## src/rtl/calc_disp_pkg.sv

```systemverilog
// Shared display definitions for the 7-seg calculator and its scan stage.
// Segment patterns are active-high internally, bit order {g,f,e,d,c,b,a}.
package calc_disp_pkg;

   localparam int SEG_W = 7;

   localparam int SEG_A = 0;
   localparam int SEG_B = 1;
   localparam int SEG_C = 2;
   localparam int SEG_D = 3;
   localparam int SEG_E = 4;
   localparam int SEG_F = 5;
   localparam int SEG_G = 6;

   typedef logic [SEG_W-1:0] seg_t;

   localparam seg_t SEG_BLANK = 7'h00;
   localparam seg_t SEG_MINUS = 7'h40;

   // Scan slot phase: dark guard interval, then the digit is driven.
   typedef enum logic {
      PH_BLANK,
      PH_DRIVE
   } phase_e;

   // Hex digit to segment pattern, used by the calculator top.
   function automatic seg_t digit_seg(input logic [3:0] v);
      seg_t s;
      case (v)
         4'h0:    s = 7'h3F;
         4'h1:    s = 7'h06;
         4'h2:    s = 7'h5B;
         4'h3:    s = 7'h4F;
         4'h4:    s = 7'h66;
         4'h5:    s = 7'h6D;
         4'h6:    s = 7'h7D;
         4'h7:    s = 7'h07;
         4'h8:    s = 7'h7F;
         4'h9:    s = 7'h6F;
         4'hA:    s = 7'h77;
         4'hB:    s = 7'h7C;
         4'hC:    s = 7'h39;
         4'hD:    s = 7'h5E;
         4'hE:    s = 7'h79;
         default: s = 7'h71;
      endcase
      return s;
   endfunction

endpackage

```

## src/rtl/refresh_prescaler.sv

```systemverilog
// Slot/digit counters for the display scan.
// Ports: clk, rst (sync, active-high); idx = digit being scanned,
// in_blank = slot guard interval, frame_end = last cycle of a frame,
// frame_first = first cycle of the digit-0 slot.
module refresh_prescaler
   import calc_disp_pkg::*;
#(
   parameter int N_DIGITS = 5,
   parameter int DIV      = 1000,
   parameter int BLANK    = 8,
   localparam int IW = (N_DIGITS > 1) ? $clog2(N_DIGITS) : 1,
   localparam int CW = $clog2(DIV)
) (
   input  logic          clk,
   input  logic          rst,
   output logic [IW-1:0] idx,
   output logic          in_blank,
   output logic          frame_end,
   output logic          frame_first
);

   localparam logic [CW-1:0] CNT_LAST = CW'(DIV - 1);
   localparam logic [IW-1:0] IDX_LAST = IW'(N_DIGITS - 1);

   logic [CW-1:0] cnt;
   logic          cnt_wrap;
   logic          idx_wrap;

   assign cnt_wrap = (cnt == CNT_LAST);
   assign idx_wrap = (idx == IDX_LAST);

   always_ff @(posedge clk) begin
      if (rst) begin
         cnt <= '0;
         idx <= '0;
      end else if (cnt_wrap) begin
         cnt <= '0;
         idx <= idx_wrap ? '0 : idx + IW'(1);
      end else begin
         cnt <= cnt + CW'(1);
      end
   end

   assign frame_end   = cnt_wrap && idx_wrap;
   assign frame_first = (cnt == '0) && (idx == '0);

   // A zero-length guard would make the compare constant.
   if (BLANK == 0) begin : g_noblank
      assign in_blank = 1'b0;
   end else begin : g_blank
      assign in_blank = (cnt < CW'(BLANK));
   end

endmodule

```

## src/rtl/seg_scan_mux.sv

```systemverilog
// Time-multiplexes N_DIGITS segment patterns onto one segment bus.
// Ports: clk, rst (sync, active-high); seg_in/upd_valid/upd_ready update
// handshake; seg_out, dig_en, frame_start registered display pins.
module seg_scan_mux
   import calc_disp_pkg::*;
#(
   parameter int N_DIGITS       = 5,
   parameter int DIV            = 1000,
   parameter int BLANK          = 8,
   parameter int SEG_ACTIVE_LOW = 1,
   parameter int DIG_ACTIVE_LOW = 1
) (
   input  logic                      clk,
   input  logic                      rst,
   input  logic [SEG_W*N_DIGITS-1:0] seg_in,
   input  logic                      upd_valid,
   output logic                      upd_ready,
   output logic [SEG_W-1:0]          seg_out,
   output logic [N_DIGITS-1:0]       dig_en,
   output logic                      frame_start
);

   localparam int IW = (N_DIGITS > 1) ? $clog2(N_DIGITS) : 1;

   localparam seg_t SEG_OFF = {SEG_W{SEG_ACTIVE_LOW != 0}};
   localparam logic [N_DIGITS-1:0] DIG_OFF =
      {N_DIGITS{DIG_ACTIVE_LOW != 0}};

   logic [IW-1:0] idx;
   logic          in_blank;
   logic          frame_end;
   logic          frame_first;

   refresh_prescaler #(
      .N_DIGITS (N_DIGITS),
      .DIV      (DIV),
      .BLANK    (BLANK)
   ) u_presc (
      .clk         (clk),
      .rst         (rst),
      .idx         (idx),
      .in_blank    (in_blank),
      .frame_end   (frame_end),
      .frame_first (frame_first)
   );

   logic [SEG_W*N_DIGITS-1:0] pending;
   logic [SEG_W*N_DIGITS-1:0] shadow;
   logic                      pend_full;
   logic                      accept;

   assign upd_ready = !rst && (!pend_full || frame_end);
   assign accept    = upd_valid && upd_ready;

   // Shadow only changes at frame_end, so a frame never mixes images.
   // On a simultaneous accept the old pending commits first.
   always_ff @(posedge clk) begin
      if (rst) begin
         pending   <= '0;
         shadow    <= '0;
         pend_full <= 1'b0;
      end else begin
         if (accept) begin
            pending <= seg_in;
         end
         if (frame_end) begin
            if (pend_full) begin
               shadow <= pending;
            end
            pend_full <= accept;
         end else if (accept) begin
            pend_full <= 1'b1;
         end
      end
   end

   phase_e                ph;
   seg_t                  seg_sel;
   logic [N_DIGITS-1:0]   dig_hot;
   seg_t                  seg_nx;
   logic [N_DIGITS-1:0]   dig_nx;

   assign ph      = in_blank ? PH_BLANK : PH_DRIVE;
   assign seg_sel = shadow[int'(idx)*SEG_W +: SEG_W];
   assign dig_hot = N_DIGITS'(1) << idx;

   always_comb begin
      seg_nx = SEG_BLANK;
      dig_nx = '0;
      unique case (ph)
         PH_BLANK: begin
            seg_nx = SEG_BLANK;
            dig_nx = '0;
         end
         PH_DRIVE: begin
            seg_nx = seg_sel;
            dig_nx = dig_hot;
         end
      endcase
   end

   always_ff @(posedge clk) begin
      if (rst) begin
         seg_out     <= SEG_OFF;
         dig_en      <= DIG_OFF;
         frame_start <= 1'b0;
      end else begin
         seg_out     <= seg_nx ^ SEG_OFF;
         dig_en      <= dig_nx ^ DIG_OFF;
         frame_start <= frame_first;
      end
   end

endmodule

```

## config.mk

```make
export PLATFORM = ihp-sg13g2
export DESIGN_NAME = seg_scan_mux
export DESIGN_NICKNAME = d
export VERILOG_FILES = /design/src/rtl/calc_disp_pkg.sv /design/src/rtl/refresh_prescaler.sv /design/src/rtl/seg_scan_mux.sv
export SDC_FILE = /design/constraint.sdc
export NUM_CORES = 1
export LEC_CHECK = 0
export BUFFER_PORTS_ARGS = -buffer_cell sg13g2_buf_4
export CAP_MARGIN = 40
export CORE_UTILIZATION = 28
export DETAILED_ROUTE_END_ITERATION = 16
export PLACE_DENSITY = 0.43
export REMOVE_ABC_BUFFERS = 1
export SYNTH_ARGS = -nofsm -noshare
export SYNTH_HDL_FRONTEND = slang
export SYNTH_SLANG_ARGS = --single-unit
```

## constraint.sdc

```tcl
create_clock -name clk -period 1.57 [get_ports clk]
set_clock_uncertainty 0.05 [all_clocks]
set_input_delay 0.314 -clock clk [delete_from_list [all_inputs] [get_ports clk]]
set_output_delay 0.314 -clock clk [all_outputs]
set_load 0.05 [all_outputs]
```

==> metrics.md <==
| Metric | Value |
|---|---|
| Outcome | finished with violations |
| Failing checks | fanout limit, setup timing |
| Post-Syn Instances | 450 |
| Inst Count DP | slightly above 600 |
| CTS Root Cell | buf_8 |
| Drt pass-1 iters | 4 |
| GPL Wtd Cong | roughly 0.46 |
| Lkg Pwr | 1260 nW |
| Fin crit period | approximately 1.6 ns |
| Die X | 212 um |
| Fin. Hold Viols | 0 |
| Worst r2r src | u_presc.cnt[5] |
| Largest net degree at the start of global routing | 17 |
| H-tree depth | 4 |
| Max-fanout violation count | 1 |
| Slew margin rel. | just under 90% |
| Skew-Pair Late Insertion Delay | roughly 0.30 ns |
| Initial antenna violation count | 0 |
| Top post-synthesis cells by area | dfrbpq_1 54%, nor2b_1 7.8%, mux2_1 7.3%, nand4_1 4.6%, a21oi_1 4.1% |
| Worst reg-to-reg setup slack | -0.04 ns |
| WHS | around 0.14 ns |
| Vias | ~3.7k |
| WHS Path Cells | 3 |
| Cell row count | 46 |
| Synth top area share | between 50% and 60% |
| Metal3 routed WL | ~7300 um |
| Final nets | roughly 710 |
| Max Cap Viol | 0 |
| Cell depth of the worst flop-to-flop path | 15 |
| CP Class | reg2out |
| Grt total ovfl | 0 |
| Routed wire length | approximately 17000 um |
| Crit Reg-Reg Endpoint | pend_full |
| Worst EP required | about 1.2 ns |
| CTS tree | done |
| Netlist cell types | 32 |
| Post-Layout Inst Area | roughly 11000 um2 |
| Initial Util | roughly 28% |
| Remaining antenna violation count | 0 |
| Clock Tree Buf Depth | 2 |
| Final setup vio count | 2 |
| Peak supply drop | 0.00518 V |
| CTS Hold Bufs | 0 |
| Yosys top cell by area | dfrbpq_1 |
| Setup tns final | -0.104 ns |
| Die height | between 200 and 250 um |
| WHS Endpoint | pend_full |
| Fin crit share | 104% |
| Drt via density | between 5 and 6 |
| Synthesized area | about 8700 um2 |
| First-pass GRT wire length | roughly 26000 um |
| CTS clk-pin slew, worst paths | 0.03 ns |
| Critical path arrival | 1.27 ns |
| Crit-path max FO | 2 |
| Post-Place Cell Area | a little over 10000 um2 |
| Fmax | just over 0.6 GHz |
| Num ports | 52 |
| Least-Margin Pin Slew | approximately 0.28 ns |
| Multi-input logic area | roughly 3400 um2 |
| Seq/Total Area, Yosys | between 50 and 60% |
| Synthesis Warnings | 1 |
| Share of cells above drive strength 1 | ~15% |
| Final number of max-transition violations | 0 |
| Kind of start point of the critical path | flip-flop |
| Fill cells | roughly 2.0k |
| Port Buffers | 51 |
| Worst setup margin | -0.0599 ns |
| Global Route Usage Sum | a little over 5% |
| Die ar. | approximately 45000 um2 |
| Routed Metal4 length | roughly 210 um |
| DR WL/cell | approximately 24 um |
| Tap Cells | 0 |
| Clock tree sinks | between 90 and 100 |
| WL Metal2 | roughly 9000 um |
| Synth Register Bits | 97 |
| First-iteration detailed-routing DRC count | approximately 120 |
| Power Dens Cells | between 500 and 600 nW/um2 |
| Diode count | 0 |
| Layout overhead on the synthesized area | 30.9% |
| Unrepaired setup endpoints after global routing | true |
| Clock buffer count from CTS | 17 |
| Hold crit path type | in2reg |
| Worst min-delay path startpoint | upd_valid |
| DRC Markers | 0 |
| Final Instance Count excl. Fillers | just under 700 |
| Storage cell area | 4770 um2 |
| Vias in the first global route | approximately 4.0k |
| Crit path capture type | primary output |
| Synth Area per Inst | approximately 19 um2 |
| Core ar. | around 31000 um2 |
| Post-DP HPWL | roughly 12000 um |
| Layout Utilization | 37.3% |
[Yosys cell counts (all sizes together)]
cell and n:
dfrbpq 97, nor2b 75, buf 50, a21oi 39
o21ai 39, nand4 37, mux2 35, nor2 13
nand2 9, nand3 9, a22oi 7, mux4 7
xnor2 6, inv 4, and4 3, nor3 3
nor4 3, xor2 3, and2 2, nand2b 2
nand3b 2, and3 1, or2 1, or3 1
or4 1, tiehi 1
[cell usage in the layout, fill, tap and decap left out, drive strengths merged, types with 2 or more instances in the layout]
cell type | Yosys | layout
nand3b | 2 | 2
xnor2 | 6 | 6
nand2 | 9 | 9
a22oi | 7 | 7
nand4 | 37 | 37
nor2 | 13 | 13
mux4 | 7 | 7
xor2 | 3 | 3
nand2b | 2 | 2
nor3 | 3 | 3
inv | 4 | 19
o21ai | 39 | 39
dfrbpq | 97 | 97
and2 | 2 | 2
nor2b | 75 | 75
tiehi | 1 | 97
nor4 | 3 | 3
a21oi | 39 | 39
mux2 | 35 | 35
and4 | 3 | 3
buf | 50 | 178
nand3 | 9 | 9
[power by group]
part	internal, mW	switching, mW
combinational	0.176	0.134
clock	1.55	0.773
sequential	3.38	0.0241
total	5.11	0.931
[registers in the layout (all words and copies together), names as in the netlist]
register and count:
u_presc.cnt 10, dig_en 5, pending 35, frame_start 1
seg_out 7, u_presc.idx 3, pend_full 1, shadow 35
[metrics by stage]
step                worst slack [ns]  power (mW)
CTS                          -0.0314        6.10
floorplan                      -1.24        3.59
finish                       -0.0599        6.04
global route                  -0.157        6.23
detailed placement            0.0977        3.72
global placement              0.0983        3.72
[critical path, stage by stage (launching register included)]
cell      delay [ns]
dfrbpq_2        0.19
nand3_1         0.09
or4_1           0.24
o21ai_1         0.13
buf_1           0.10
nor2b_2         0.11
buf_8           0.10
[cell families (layout without fill, tap and decap cells)]
logic type                Yosys count  after routing  share of synthesized area, %
muxes                              42             42                          10.3
and+or+nand+nor                   162            162                          17.8
buffers and inverters              54            197                          6.84
DFF                                97             97                          54.5
other                               1             97                        0.0832
xor gates and xnor gates            9              9                          1.50
AOI/OAI and AO/OA                  85             85                          8.98
[how the worst max path moves through the flow]
stage | from | to | slack, ns | depth (start not counted)
floorplan | u_presc.cnt[0] | pending[0] | -1.24 | 4
global placement | upd_valid | pending[5] | 0.1 | 7
detailed placement | upd_valid | pending[5] | 0.1 | 7
CTS | u_presc.cnt[5] | upd_ready | -0.03 | 5
global route | u_presc.cnt[5] | upd_ready | -0.16 | 6
finish | u_presc.cnt[5] | upd_ready | -0.06 | 6
[what timing repair did]
action	4_1_cts	5_1_grt
cloned	0	0
pin swaps	8	18
setup buffers	26	21
endpoints found under the setup margin	1	56
gates resized for setup	13	17
[final cells by class]
class | instances | area share (%)
tie | 97 | 6.16
multi-input combinational | 298 | 29.6
sequential | 97 | 41.7
inverter | 4 | 0.191
clock buffer | 17 | 6.56
timing repair buffer | 161 | 15.1
clock inverter | 15 | 0.715
[metal layers]
layer | global-route usage, % | share of wire (%)
Metal4 | 0 | 1.3
Metal2 | 12.7 | 55
Metal3 | 8.24 | 44
Metal5 | 0 | 0
(Power assumes the default switching activity.)
